--- src/rtl/riscv_trace_pkg.sv ---
// rtl/riscv_trace_pkg.sv - shared types, defaults and helpers for the writeback tracer
package riscv_trace_pkg;

    typedef enum logic {
        ST_RUN  = 1'b0,
        ST_DONE = 1'b1
    } tracer_state_e;

    localparam int DEF_DATA_W = 32;
    localparam int DEF_DEPTH  = 16;

    function automatic int ptr_width(input int depth);
        return (depth > 1) ? $clog2(depth) : 1;
    endfunction

endpackage

--- src/rtl/trace_ram.sv ---
// rtl/trace_ram.sv - DEPTH x DATA_W trace storage, one synchronous write port, one registered read port
module trace_ram #(
    parameter int DATA_W = 32,
    parameter int DEPTH  = 16,
    parameter int AW     = 4
) (
    input  logic              clk_i,
    input  logic              rst_ni,
    input  logic              we_i,
    input  logic [AW-1:0]     waddr_i,
    input  logic [DATA_W-1:0] wdata_i,
    input  logic              re_i,
    input  logic [AW-1:0]     raddr_i,
    output logic [DATA_W-1:0] rdata_o
);

    logic [DATA_W-1:0] mem_q [DEPTH];
    logic [DATA_W-1:0] rdata_q;

    always_ff @(posedge clk_i) begin
        if (we_i) begin
            mem_q[waddr_i] <= wdata_i;
        end
    end

    // Read register holds its value between pops so rd_data stays stable on empty pops.
    always_ff @(posedge clk_i or negedge rst_ni) begin
        if (!rst_ni) begin
            rdata_q <= '0;
        end else if (re_i) begin
            rdata_q <= mem_q[raddr_i];
        end
    end

    assign rdata_o = rdata_q;

endmodule

--- src/rtl/riscv_wb_tracer.sv ---
// rtl/riscv_wb_tracer.sv - writeback trace capture with cycle budget; WB_TRACER_SIGNATURE_EN adds a stream signature
module riscv_wb_tracer
    import riscv_trace_pkg::*;
#(
    parameter int DATA_W     = DEF_DATA_W,
    parameter int DEPTH      = DEF_DEPTH,
    parameter int MAX_CYCLES = 65,
    parameter int WRAP_MODE  = 0
) (
    input  logic                             clk,
    input  logic                             reset,
    input  logic                             wb_valid,
    input  logic [DATA_W-1:0]                wb_data,
    input  logic                             halt,
    input  logic                             rd_en,
    output logic [DATA_W-1:0]                rd_data,
    output logic                             rd_valid,
    output logic                             done,
    output logic                             empty,
    output logic [$clog2(DEPTH):0]           count,
    output logic                             overflow,
`ifdef WB_TRACER_SIGNATURE_EN
    output logic [DATA_W-1:0]                sig,
`endif
    output logic [$clog2(MAX_CYCLES+1)-1:0]  cycle_cnt
);

    localparam int PW  = ptr_width(DEPTH);
    localparam int CW  = $clog2(DEPTH) + 1;
    localparam int CCW = $clog2(MAX_CYCLES + 1);
    localparam logic [CW-1:0]  FULL_CNT = CW'(DEPTH);
    localparam logic [CCW-1:0] LAST_CYC = CCW'(MAX_CYCLES - 1);

    tracer_state_e   state_q, state_d;
    logic [PW-1:0]   wr_ptr_q, wr_ptr_d;
    logic [PW-1:0]   rd_ptr_q, rd_ptr_d;
    logic [CW-1:0]   count_q, count_d;
    logic [CCW-1:0]  cyc_q, cyc_d;
    logic            ovf_q, ovf_d;
    logic            rd_valid_q, rd_valid_d;
    logic            done_q, done_d;
    logic            ram_we, ram_re;
    logic            full;

    assign full = (count_q == FULL_CNT);

    always_comb begin
        state_d    = state_q;
        wr_ptr_d   = wr_ptr_q;
        rd_ptr_d   = rd_ptr_q;
        count_d    = count_q;
        cyc_d      = cyc_q;
        ovf_d      = ovf_q;
        rd_valid_d = 1'b0;
        ram_we     = 1'b0;
        ram_re     = 1'b0;

        if (state_q == ST_RUN) begin
            if (wb_valid) begin
                if (!full) begin
                    ram_we   = 1'b1;
                    wr_ptr_d = wr_ptr_q + PW'(1);
                    count_d  = count_q + CW'(1);
                end else if (WRAP_MODE != 0) begin
                    // Overwrite the oldest slot; the read pointer skips past it.
                    ram_we   = 1'b1;
                    wr_ptr_d = wr_ptr_q + PW'(1);
                    rd_ptr_d = rd_ptr_q + PW'(1);
                    ovf_d    = 1'b1;
                end else begin
                    ovf_d = 1'b1;
                end
            end
            if ((cyc_q == LAST_CYC) || halt) begin
                state_d = ST_DONE;
            end else begin
                cyc_d = cyc_q + CCW'(1);
            end
        end else begin
            if (rd_en && (count_q != '0)) begin
                ram_re     = 1'b1;
                rd_ptr_d   = rd_ptr_q + PW'(1);
                count_d    = count_q - CW'(1);
                rd_valid_d = 1'b1;
            end
        end

        done_d = (state_d == ST_DONE);
    end

    always_ff @(posedge clk or negedge reset) begin
        if (!reset) begin
            state_q    <= ST_RUN;
            wr_ptr_q   <= '0;
            rd_ptr_q   <= '0;
            count_q    <= '0;
            cyc_q      <= '0;
            ovf_q      <= 1'b0;
            rd_valid_q <= 1'b0;
            done_q     <= 1'b0;
        end else begin
            state_q    <= state_d;
            wr_ptr_q   <= wr_ptr_d;
            rd_ptr_q   <= rd_ptr_d;
            count_q    <= count_d;
            cyc_q      <= cyc_d;
            ovf_q      <= ovf_d;
            rd_valid_q <= rd_valid_d;
            done_q     <= done_d;
        end
    end

    trace_ram #(
        .DATA_W (DATA_W),
        .DEPTH  (DEPTH),
        .AW     (PW)
    ) u_ram (
        .clk_i   (clk),
        .rst_ni  (reset),
        .we_i    (ram_we),
        .waddr_i (wr_ptr_q),
        .wdata_i (wb_data),
        .re_i    (ram_re),
        .raddr_i (rd_ptr_q),
        .rdata_o (rd_data)
    );

`ifdef WB_TRACER_SIGNATURE_EN
    logic [DATA_W-1:0] sig_q;

    // Dropped entries still fold in, so the signature reflects the full stream.
    always_ff @(posedge clk or negedge reset) begin
        if (!reset) begin
            sig_q <= '0;
        end else if ((state_q == ST_RUN) && wb_valid) begin
            sig_q <= {sig_q[DATA_W-2:0], sig_q[DATA_W-1]} ^ wb_data;
        end
    end

    assign sig = sig_q;
`endif

    assign rd_valid  = rd_valid_q;
    assign done      = done_q;
    assign empty     = (count_q == '0);
    assign count     = count_q;
    assign overflow  = ovf_q;
    assign cycle_cnt = cyc_q;

endmodule

--- config.mk ---
export PLATFORM = ihp-sg13g2
export DESIGN_NAME = riscv_wb_tracer
export DESIGN_NICKNAME = d
export VERILOG_FILES = /design/src/rtl/riscv_trace_pkg.sv /design/src/rtl/trace_ram.sv /design/src/rtl/riscv_wb_tracer.sv
export SDC_FILE = /design/constraint.sdc
export NUM_CORES = 1
export LEC_CHECK = 0
export CAP_MARGIN = 20
export CORE_MARGIN = 35
export CORE_UTILIZATION = 50
export CTS_CLUSTER_SIZE = 8
export DETAILED_ROUTE_END_ITERATION = 10
export DONT_BUFFER_PORTS = 1
export PLACE_DENSITY = 0.7
export SLEW_MARGIN = 20
export SYNTH_ARGS = -nofsm -noshare
export SYNTH_HDL_FRONTEND = slang
export SYNTH_SLANG_ARGS = --single-unit
--- constraint.sdc ---
create_clock -name clk -period 1.6 [get_ports clk]
set_input_delay 0.32 -clock clk [delete_from_list [all_inputs] [get_ports clk]]
set_output_delay 0.32 -clock clk [all_outputs]
set_load 0.01 [all_outputs]
* After elaboration in Yosys (flattened, before gate mapping) *
Memory sizes are Yosys's and may differ from the RTL's. A register that Yosys moved wholly into a read port is not among the register bits.
Cells that the tools add are included.

cells by class
  eq/ne operators = 4
  reduce and logical (&&, ||, !) cells = 11
  shift operators = 0
  multiply operators = 0
  order comparisons = 0
  add/subtract/negate cells = 5
  bitwise gates (word level) = 3
  mux-type cells = 13
  div/mod/pow operators = 0

operator list
  operator               number
  $mux W5                4
  $mux W1                9
  $reduce_and A3 Y1      3
  $add A4 B1 Y4 const B  2
  $add A7 B1 Y7 const B  1
  $eq A7 B7 Y1 const B   1
  $add A5 B1 Y5 const B  1
  $eq A5 B5 Y1 const B   1
  $logic_not A5 Y1       1
  $reduce_bool A5 Y1     1
  $sub A5 B1 Y5 const B  1
  $reduce_and A2 Y1      2
  $not A1 Y1             3
  $ne A2 B1 Y1 const B   1
  $ne A2 B2 Y1 const B   1
  $reduce_bool A2 Y1     1
  $logic_and A1 B1 Y1    1
  $logic_not A1 Y1       1
  $logic_or A1 B1 Y1     1

word-level totals
  memories kept = 1
  output and inout port bits = 48
  ROM bits = 0
  input port bits = 37
  flip-flop bits (word level) = 23
  word-level logic and storage cells = 44
  bits in latches = 0
  RAM bits = 512

memory list
  name         words  bits a word  read ports  clocked after Yosys merged registers in  write ports  RTL line         text
  u_ram.mem_q  16     32           1           1                                        1            trace_ram.sv:17  logic [DATA_W-1:0] mem_q [DEPTH];

* Longest topological paths before layout *
Gate-level depths: netlist of run 1.

  word-level depth = 6
  gate-level depth with buffers = 10
  mapped depth without buffers = 6

* Hierarchy *
A second synthesis of run 1 with hierarchy kept.

second synthesis, totals
  cells, all modules = 1,979
  area, all modules = 50,039.0 um2

modules (own cells, without submodules)
  module           area an instance (um2)  seq. area each (um2)  times used  cells each
  trace_ram        48,056.0                26,649.9              1           1,881
  riscv_wb_tracer  1,983.1                 1,126.7               1           98

* Worst setup path after synthesis of run 1 *
OpenSTA, ideal clock, no wires.

  kind = register to register
  from = register count_q[0] (netlist: count[0])
  to = memory u_ram.mem_q[13][11]
  slack = 189 ps
  stages on the path, launching flop included = 10
  path buffers = 4
  required time = 1,477 ps
  arrival time = 1,288 ps
  clock period less this slack = 1,411 ps
  setup time = 123 ps
  path through = dfrbpq_1 > buf_16 > nor4_2 > a21oi_2 > and3_1 > buf_4 > nand3_1 > buf_8 > buf_16 > mux2_2

on the way
  cells in the longest elaborated chain, start to end = 6

RTL lines
  what                           RTL line                text
  start, declared                riscv_wb_tracer.sv:37   logic [CW-1:0] count_q, count_d;
  start signal, assigned         riscv_wb_tracer.sv:105  count_q <= count_d;
  $eq A5 B5 Y1                   riscv_wb_tracer.sv:45   assign full = (count_q == FULL_CNT);
  $mux W1                        riscv_wb_tracer.sv:60   if (!full) begin
  $mux W1                        riscv_wb_tracer.sv:59   if (wb_valid) begin
  $mux W1                        riscv_wb_tracer.sv:58   if (state_q == ST_RUN) begin
  $mux W1                        trace_ram.sv:21         if (we_i) begin
  $mux W1 (implied by the code)  trace_ram.sv:22         mem_q[waddr_i] <= wdata_i;
  end, declared                  trace_ram.sv:17

No other way between the ends.

==> reports/metrics.yaml, run 1 <==
hold_path:
  hold_path_class: "input pin to asynchronous set/reset pin"
clock_tree:
  cts_max_path_buffers: 3
  path_clk_slew_ns: 0.02
  insertion_delay_ns: 0.34
  cts.sinks: 567
  cts_max_level: 4
  postCtsHoldBufs: 0
  cts_tree: "done"
  numCtsBuffers: 88
  cts_root_buf: "buf_16"
routing:
  drc_errors: 0
  via_count: 14800
  first_iter_violations: 667
  wl_per_cell_um: 36.0
  wirelength_um: 85800
  routed_via_density: 6.23
  antenna_left: 0
  dr.pass1.iters: 4
yosys:
  syn_inst: 1768
  synthTopCellsByArea: "dfrbpq_1 (58%), mux2_1 (21%), mux4_1 (7.7%)"
  synthTopCellsByCount: "dfrbpq_1 (567), mux2_1 (561), buf_1 (109), mux4_1 (97), o21ai_1 (74)"
  synth_top_area_frac: 0.582
  ys.flop_type: "dfrbpq_1"
  syn_area_um2: 47800
  yosysWarnings: 1
  syn_avg_cell_area_um2: 27.0
  ys_ff_latch: 567
  yosysSeqAreaShare: 0.582
  synth_top_area_cell: "dfrbpq_1"
  ys_types: 38
  synthMostInstantiatedCell: "dfrbpq_1"
critical_path:
  cp_max_fo: 7
  critPathKind: "flop to flop"
  end_kind: "flop"
  arrival_ns: 1.74
  r2r_setup_slack_ns: 0.07
  cp_data_required_time_ns: 1.81
  crit_path_start_kind: "flop"
finish:
  area_growth_syn_to_layout_pct: 16.2
  fin_util: 0.587
  final_nets: 2412
  num_antenna_cells: 0
  num-fill-cells: 4479
  final_cells: 2383
  drive_above_1_share: 0.102
timing:
  clock.fmax_mhz: 654
  slew_headroom: 0.866
  finalCritPeriodShare: 0.955
  setup_viol: 0
  maxSlewViolCount: 0
  finalCriticalPeriod_ns: 1.53
  timing.final.ws_setup_ns: 0.0715
  finClkSkew_ns: 0.0142
  rsz0062_at_grt: "yes"
  finalSetupTns_ns: 0
  tightest_slew_ns: 0.336
  whs_ns: 0.104
  drv_fanout: 1
  finalHoldViolCount: 0
floorplan:
  ios: 85
  dieArea_um2: 144000
  fp.dieW_um: 379
  core_um2: 94500
  nWellTaps: 0
  die_y_um: 379
  rows: 81
  start_util: 0.505
outcome:
  violations: "max-fanout violations"
  status: "finished, violations left"
place:
  io_buffers: 0
  post-dp-hpwl_um: 62600
  gp_congestion: 0.491
  place_inst: 2282
  dp_slack_ns: -0.0150
power_and_ir_drop:
  power.density_nw_per_um2: 725
  cellLeakagePower_nw: 2850
  ir_drop_mv: 18.6
global_route:
  grt_pass1_vias: 16300
  antenna_found_initial: 0
  track_usage: 0.0772
  grt-ovfl-total: 0
  grt_pass1_wl_um: 128000
  grt_max_degree: 56
flow_run:
  drv_cap: 0
cells by family after synthesis:
group | count (synthesis) | share of synthesized area
muxes | 676 | 0.298
DFF | 567 | 0.582
buffers and inverters | 215 | 0.0552
and+or+nand+nor | 165 | 0.0327
AOI/OAI and AO/OA | 125 | 0.0266
other | 1 | 0.000152
xor gates and xnor gates | 19 | 0.00577
report_power, final:
| group | switching, W | internal, W |
|---|---|---|
| Sequential | 0.000457 | 0.0198 |
| Combinational | 0.00285 | 0.00398 |
| Clock | 0.00431 | 0.00880 |
| Total | 0.00761 | 0.0326 |
registers in the layout (all words and copies together), names as in the netlist:
register       flops
cycle_cnt          7
overflow           1
wr_ptr_q           4
done               1
u_ram.rdata_o     32
rd_ptr_q           4
rd_valid           1
count              5
u_ram.mem_q      512
repair_timing:
item	in CTS	in global routing
setup buffers	0	3
gates resized for setup	1	5
pin swaps	0	2
endpoints found under the hold margin	0	0
setup endpoints to repair	14	66
area by class of cell:
cell class              instances  area, µm²  area share
clock buffers                  97       4400      0.0793
clock inverters                 1       5.44   0.0000981
inverters                       7       43.5    0.000785
multi-input cells             985      17300       0.313
flip-flops and latches        567      27800       0.501
tie cells                     512       3720      0.0670
repair buffers                214       2190      0.0395
per-layer routing:
| layer | up-vias | global-route usage | routed length, µm |
|---|---|---|---|
| Metal3 | 146 | 0.130 | 39300 |
| Metal4 | 0 | 0.0000872 | 809 |
| Metal2 | 7035 | 0.184 | 45800 |
| Metal1 | 7665 | - | - |
| Metal5 | - | 0 | 0 |
per-stage QoR:
stage	area, µm²	total power [W]
6_report	55500	0.0402
4_1_cts	55400	0.0404
5_1_grt	55500	0.0413
3_3_place_gp	51000	0.0273
2_1_floorplan	51500	0.0257
3_5_place_dp	51000	0.0273
critical path, cell delays in order (launching register included):
cell and delay, ns:
dfrbpq_1 0.22, nand2b_1 0.14, buf_1 0.14, nor4_2 0.23
nand3_1 0.15, buf_4 0.16, buf_1 0.18, mux2_1 0.18
cell usage in the layout, fill, tap and decap left out, types with 9 or more instances in the layout:
master,n
nor4_1,17
mux2_1,561
buf_2,63
mux2_2,18
buf_1,101
a221oi_1,12
o21ai_1,74
buf_8,18
or2_1,21
nand2b_1,50
dfrbpq_1,567
buf_16,97
nand2_1,16
mux4_1,97
a22oi_1,34
xnor2_1,15
buf_4,32
nor2_1,9
nor2b_1,19
tiehi,512
nand3_1,10
worst paths after layout:
check | cells after the start | end | from
setup / recovery | 7 | u_ram.mem_q[12][6]$_DFFE_PP_ | done$_DFF_PN0_
hold / removal | 0 | count[3]$_DFFE_PN0P_ | reset
setup reg to reg | 7 | u_ram.mem_q[12][6]$_DFFE_PP_ | done$_DFF_PN0_
hold reg to reg | 1 | u_ram.mem_q[8][31]$_DFFE_PP_ | u_ram.mem_q[8][31]$_DFFE_PP_
max in group asynchronous | 0 | u_ram.rdata_o[0]$_DFFE_PN0P_ | reset
min in group clk | 1 | u_ram.mem_q[14][24]$_DFFE_PP_ | wb_data[24]
Power figures use the tool's default switching activity.
==> inputs of run 2 (changes only) <==
--- a/config.mk
+++ b/config.mk
@@ -5,6 +5,7 @@
 export SDC_FILE = /design/constraint.sdc
 export NUM_CORES = 1
 export LEC_CHECK = 0
+export ABC_AREA = 1
 export CAP_MARGIN = 20
 export CORE_MARGIN = 35
 export CORE_UTILIZATION = 50
@@ -15,4 +16,5 @@
 export SLEW_MARGIN = 20
 export SYNTH_ARGS = -nofsm -noshare
 export SYNTH_HDL_FRONTEND = slang
+export SYNTH_HIERARCHICAL = 1
 export SYNTH_SLANG_ARGS = --single-unit
==> reports/metrics.yaml, run 2 <==
critical_path:
  arrival_ns: 1.68
  cp_max_fo: 7
  end_kind: "flop"
  ff2ff_path_depth: 13
  cp_data_required_time_ns: 1.80
  crit_path_start_kind: "flop"
  critPathKind: "flop to flop"
  r2r_setup_slack_ns: 0.13
  timing.rr.start: "count[1]$_DFFE_PN0P_"
  rr_endpoint: "u_ram/mem_q[1][16]$_DFFE_PP_"
finish:
  regMostFlops: "u_ram/mem_q"
  final_cell_mix: "nand2_1 (1078), dfrbpq_1 (567), tiehi (512)"
  drive_above_1_share: 0.0875
  final_nets: 4168
  final_cells: 4139
  largest_reg_flops: 512
  num_antenna_cells: 0
  fin_util: 0.575
  area_growth_syn_to_layout_pct: 13.0
  layout_commonest_cell: "nand2_1"
power_and_ir_drop:
  power.density_nw_per_um2: 702
  ir_drop_mv: 22.4
  cellLeakagePower_nw: 3110
floorplan:
  start_util: 0.509
  dieArea_um2: 158000
  core_um2: 105000
  nWellTaps: 0
  fp.dieW_um: 397
  ios: 85
  rows: 85
  die_y_um: 397
yosys:
  synth_top_area_frac: 0.520
  ys.flop_type: "dfrbpq_1"
  syn_area_um2: 53500
  synth_top_area_cell: "dfrbpq_1"
  yosysWarnings: 4
  synthTopCellsByArea: "dfrbpq_1 (52%), nand2_1 (15%), o21ai_1 (8.2%)"
  synthMostInstantiatedCell: "nand2_1"
  ys_ff_latch: 567
  syn_avg_cell_area_um2: 15.9
  ys_types: 28
  syn_inst: 3359
  yosysSeqAreaShare: 0.520
  synthTopCellsByCount: "nand2_1 (1078), dfrbpq_1 (567), o21ai_1 (481), nand3_1 (304), inv_1 (212)"
timing:
  timing.final.ws_setup_ns: 0.126
  slew_headroom: 0.873
  drv_fanout: 1
  tightest_slew_ns: 0.319
  finalSetupTns_ns: 0
  finClkSkew_ns: 0.0131
  finalCritPeriodShare: 0.921
  maxSlewViolCount: 0
  clock.fmax_mhz: 678
  rsz0062_at_grt: "yes"
  finalHoldViolCount: 0
  finalCriticalPeriod_ns: 1.47
  setup_viol: 0
place:
  post-dp-hpwl_um: 77500
  dp_slack_ns: -0.0446
  gp_congestion: 0.490
  io_buffers: 0
  place_inst: 4036
clock_tree:
  cts.sinks: 567
  cts_max_path_buffers: 3
  numCtsBuffers: 88
  cts_root_buf: "buf_16"
  cts_max_level: 4
  path_clk_slew_ns: 0.02
  insertion_delay_ns: 0.34
  cts_tree: "done"
global_route:
  track_usage: 0.0839
  grt-ovfl-total: 0
  use_metal2: 0.203
  top_usage_layer: "Metal2"
  grt_pass1_wl_um: 158000
  grt_pass1_vias: 22800
  use_metal4: 0.000550
  antenna_found_initial: 0
  grt_use_metal3: 0.138
  grt_max_degree: 56
routing:
  routed_via_density: 5.56
  first_iter_violations: 1079
  antenna_left: 0
  dr.pass1.iters: 4
  drc_errors: 0
  via_count: 23000
  wl_per_cell_um: 25.0
  wirelength_um: 103000
hold_path:
  hold_path_class: "input pin to flop"
  hold-path-endpoint: "u_ram/mem_q[5][7]$_DFFE_PP_"
  min_path_cells: 2
  min_from: "wb_data[7]"
flow_run:
  drv_cap: 0
outcome:
  violations: "max-fanout violations"
  status: "finished, violations left"
run 2: cell count changes after synthesis, moves of 65 or more:
cell and change:
nand2_1 +1062, mux2_1 -561, o21ai_1 +407, nand3_1 +294, inv_1 +206, buf_8 +111, a21oi_1 +108, mux4_1 -97
nor2_1 +81, nand2_2 +71, buf_1 -65
run 2: worst max-delay path by stage:
| stage | startpoint | endpoint | slack, ns | cells after the start |
|---|---|---|---|---|
| floorplan | count[1]$_DFFE_PN0P_ | u_ram/mem_q[10][12]$_DFFE_PP_ | 0.27 | 10 |
| global placement | wb_valid | u_ram/mem_q[9][17]$_DFFE_PP_ | -0.01 | 8 |
| detailed placement | wb_valid | u_ram/mem_q[9][17]$_DFFE_PP_ | -0.04 | 8 |
| CTS | count[4]$_DFFE_PN0P_ | u_ram/rdata_o[5]$_DFFE_PN0P_ | 0.07 | 7 |
| global route | count[1]$_DFFE_PN0P_ | u_ram/mem_q[1][17]$_DFFE_PP_ | -0.02 | 13 |
| finish | count[1]$_DFFE_PN0P_ | u_ram/mem_q[1][16]$_DFFE_PP_ | 0.13 | 13 |
run 2: cell families (layout without fill, tap and decap cells):
logic type	after synthesis	count (layout)	synth area share
AO/OA/AOI/OAI	593	593	0.101
buffers and inverters	493	762	0.124
flip-flops	567	567	0.520
XOR/XNOR	17	17	0.00462
other	1	512	0.000136
AND/OR/NAND/NOR	1688	1688	0.251
run 2: area by class of cell:
type                    instances  area [µm²]
fillers                      5710       44600
flip-flops and latches        567       27800
multi-input cells            2298       19100
clock buffers                  97        4400
repair buffers                442        4180
tie cells                     512        3720
inverters                     222        1290
clock inverters                 1        5.44
run 2: report_power, final:
group	internal [W]	switching, W	total (W)
Clock	0.00880	0.00436	0.0132
Sequential	0.0199	0.000354	0.0202
Combinational	0.00325	0.00580	0.00905
Total	0.0319	0.0105	0.0424
run 2: through the flow:
step	instance area (µm²)	hold WS, ns	power (W)
2_1_floorplan	57200	0.263	0.0282
4_1_cts	60300	0.0118	0.0426
3_5_place_dp	55900	0.279	0.0294
6_report	60400	0.0768	0.0424
5_1_grt	60400	0.00112	0.0442
3_3_place_gp	55900	0.274	0.0293
run 2: per-layer routing:
layer / up-vias / part of all wire / routed length, µm
Metal5: - / 0.00018 / 19
Metal4: 2 / 0.031 / 3220
Metal3: 478 / 0.45 / 46100
Metal2: 10300 / 0.52 / 54100
Metal1: 12200 / - / -
run 2: critical path: stages, from the launching register on:
cell	delay, ns
dfrbpq_1	0.18
nor2_2	0.08
nand3_1	0.10
nand3_1	0.07
buf_4	0.11
inv_1	0.06
nand3_1	0.05
buf_4	0.11
nand2b_1	0.08
buf_4	0.11
buf_4	0.13
buf_1	0.13
nand2_1	0.07
o21ai_1	0.05
run 2: timing repair:
action	CTS	global route
pin swaps	2	4
gates resized for setup	1	17
setup endpoints to repair	48	37
hold buffers	0	2
cloned	0	0
setup buffers	3	0
hold endpoints to repair	0	2
==> inputs of run 3 (changes only) <==
--- a/config.mk
+++ b/config.mk
@@ -5,7 +5,7 @@
 export SDC_FILE = /design/constraint.sdc
 export NUM_CORES = 1
 export LEC_CHECK = 0
-export ABC_AREA = 1
+export ABC_AREA = 0
 export CAP_MARGIN = 20
 export CORE_MARGIN = 35
 export CORE_UTILIZATION = 50
==> reports/metrics.yaml, run 3 <==
outcome:
  status: "finished, violations left"
  violations: "max-fanout violations"
power_and_ir_drop:
  ir_drop_mv: 14.4
  power.density_nw_per_um2: 714
  cellLeakagePower_nw: 2990
  total_power_w: 0.0408
  internal-power_w: 0.0324
  power_frac_comb: 0.179
  switchingPower_w: 0.00841
  p_clk_frac: 0.322
  switching_share: 0.206
  seqPwrFrac: 0.499
floorplan:
  dieArea_um2: 149000
  core_um2: 97900
  start_util: 0.511
  fp.dieW_um: 386
  die_y_um: 386
  nWellTaps: 0
  ios: 85
  rows: 82
critical_path:
  path_cells: "nand2b_1 -> a21oi_2 -> buf_8 -> nor2b_2 -> nand2_2 -> nor3_2 -> buf_4 -> buf_4 -> mux2_1"
  cp_data_required_time_ns: 1.81
  crit_path_start_kind: "flop"
  r2r_setup_slack_ns: 0.10
  cpMostUsedCell: "buf_4"
  cpMaxStageDelayCell: "dfrbpq_1"
  end_kind: "flop"
  timing.rr.start: "done$_DFF_PN0_"
  rr_endpoint: "u_ram/mem_q[1][20]$_DFFE_PP_"
  cp_max_fo: 7
  slowest_delay_ns: 0.19
  ff2ff_path_depth: 9
  critPathKind: "flop to flop"
  arrival_ns: 1.71
clock_tree:
  cts_max_path_buffers: 3
  cts_tree: "done"
  cts.sinks: 567
  cts_root_buf: "buf_16"
  numCtsBuffers: 88
  insertion_delay_ns: 0.34
  postCtsHoldBufs: 0
  cts_max_level: 4
  path_clk_slew_ns: 0.02
yosys:
  synthTopCellsByCount: "dfrbpq_1 (567), mux2_1 (368), nand2b_1 (176), mux2_2 (170), o21ai_1 (124)"
  synth_top_area_frac: 0.555
  syn_inst: 1979
  synthMostInstantiatedCell: "dfrbpq_1"
  yosysSeqAreaShare: 0.555
  syn_avg_cell_area_um2: 25.3
  yosysWarnings: 4
  synthTopCellsByArea: "dfrbpq_1 (56%), mux2_1 (13%), mux2_2 (6.8%)"
  ys.flop_type: "dfrbpq_1"
  synth_top_area_cell: "dfrbpq_1"
  ys_types: 36
  syn_area_um2: 50000
  ys_ff_latch: 567
global_route:
  track_usage: 0.0771
  grt_max_degree: 56
  antenna_found_initial: 0
  grt_pass1_wl_um: 134000
  grt_pass1_vias: 17600
  grt-ovfl-total: 0
routing:
  first_iter_violations: 636
  antenna_left: 0
  wl_per_cell_um: 34.0
  via_count: 16100
  dr.pass1.iters: 5
  routed.top_layer: "Metal5"
  drc_errors: 0
  drt-metal2-wl_um: 46300
  wirelength_um: 89200
  routed-wl-metal4_um: 1370
  metal3_length_um: 41400
  routed_via_density: 6.11
finish:
  num-fill-cells: 4665
  largest_reg_flops: 512
  drive_above_1_share: 0.155
  final_cell_mix: "dfrbpq_1 (567), tiehi (512), mux2_1 (368)"
  regMostFlops: "u_ram/mem_q"
  seqCellArea_um2: 27800
  multi_input_area_um2: 18100
  num_antenna_cells: 0
  fin_util: 0.583
  layout_commonest_cell: "dfrbpq_1"
  area_growth_syn_to_layout_pct: 14.1
  final_nets: 2655
  final_cells: 2626
timing:
  finalCriticalPeriod_ns: 1.50
  finClkSkew_ns: 0.00982
  finalSetupTns_ns: 0
  whs_ns: 0.0934
  finalHoldViolCount: 0
  setup_viol: 0
  rsz0062_at_grt: "no"
  finalCritPeriodShare: 0.934
  tightest_slew_ns: 0.352
  drv_fanout: 1
  clock.fmax_mhz: 669
  maxSlewViolCount: 0
  slew_headroom: 0.860
place:
  place_inst: 2526
  post-dp-hpwl_um: 64000
  gp_congestion: 0.498
  io_buffers: 0
hold_path:
  hold_path_class: "input pin to asynchronous set/reset pin"
flow_run:
  drv_cap: 0
## run 3: cell families after synthesis
family          share of synthesized area
mux                                 0.246
buf+inv                            0.0838
simple gates                       0.0723
compound gates                     0.0375
flops                               0.555
xor+xnor                          0.00493
other cells                      0.000145
## run 3: cell type report
class | instances | area share
clock buffers | 97 | 0.0770
inverters | 1 | 0.0000953
multi-input cells | 1193 | 0.316
clock inverters | 1 | 0.0000953
flip-flops and latches | 567 | 0.486
tie cells | 512 | 0.0651
repair buffers | 255 | 0.0551
## run 3: per-layer routing
layer,vias up,global-route usage
Metal1,8326,-
Metal2,7524,0.178
Metal3,200,0.133
Metal4,4,0.00142
Metal5,-,0.000432
## run 3: power by group through the flow
stage	registers [W]	clock network, W	logic [W]
floorplan	0.0203	0	0.00663
global placement	0.0205	0	0.00713
detailed placement	0.0206	0	0.00721
CTS	0.0204	0.0132	0.00725
global route	0.0204	0.0137	0.00790
finish	0.0204	0.0131	0.00729
## run 3: worst max path at each step
stage / to / slack, ns / from / cells past startpoint
final: u_ram/mem_q[1][20]$_DFFE_PP_ / 0.10 / done$_DFF_PN0_ / 9
after CTS: u_ram/rdata_o[7]$_DFFE_PN0P_ / 0.08 / rd_ptr_q[2]$_DFFE_PN0P_ / 8
after global routing: u_ram/mem_q[6][6]$_DFFE_PP_ / 0.01 / done$_DFF_PN0_ / 8
after global placement: u_ram/mem_q[1][11]$_DFFE_PP_ / -0.08 / wb_valid / 8
after floorplan: u_ram/mem_q[5][10]$_DFFE_PP_ / 0.21 / count[0]$_DFFE_PN0P_ / 9
after detailed placement: u_ram/mem_q[1][11]$_DFFE_PP_ / -0.09 / wb_valid / 8
## run 3: critical path: cells and delay by family, from the launching register on
kind / cells / cell delay [ns]
mux: 1 / 0.17
simple gates: 4 / 0.49
buf+inv: 3 / 0.44
flops: 1 / 0.19
compound gates: 1 / 0.09
## run 3: repair_timing
item / CTS / global route
cloned: 0 / 0
setup endpoints to repair: 9 / 5
setup buffers: 2 / 0
gates resized for setup: 1 / 4
## run 3: metrics by stage
step           worst slack [ns]  instance area [µm²]
2_1_floorplan             0.206                53700
3_3_place_gp            -0.0796                52700
3_5_place_dp            -0.0864                52700
4_1_cts                  0.0799                57100
5_1_grt                  0.0124                57100
6_report                  0.105                57100
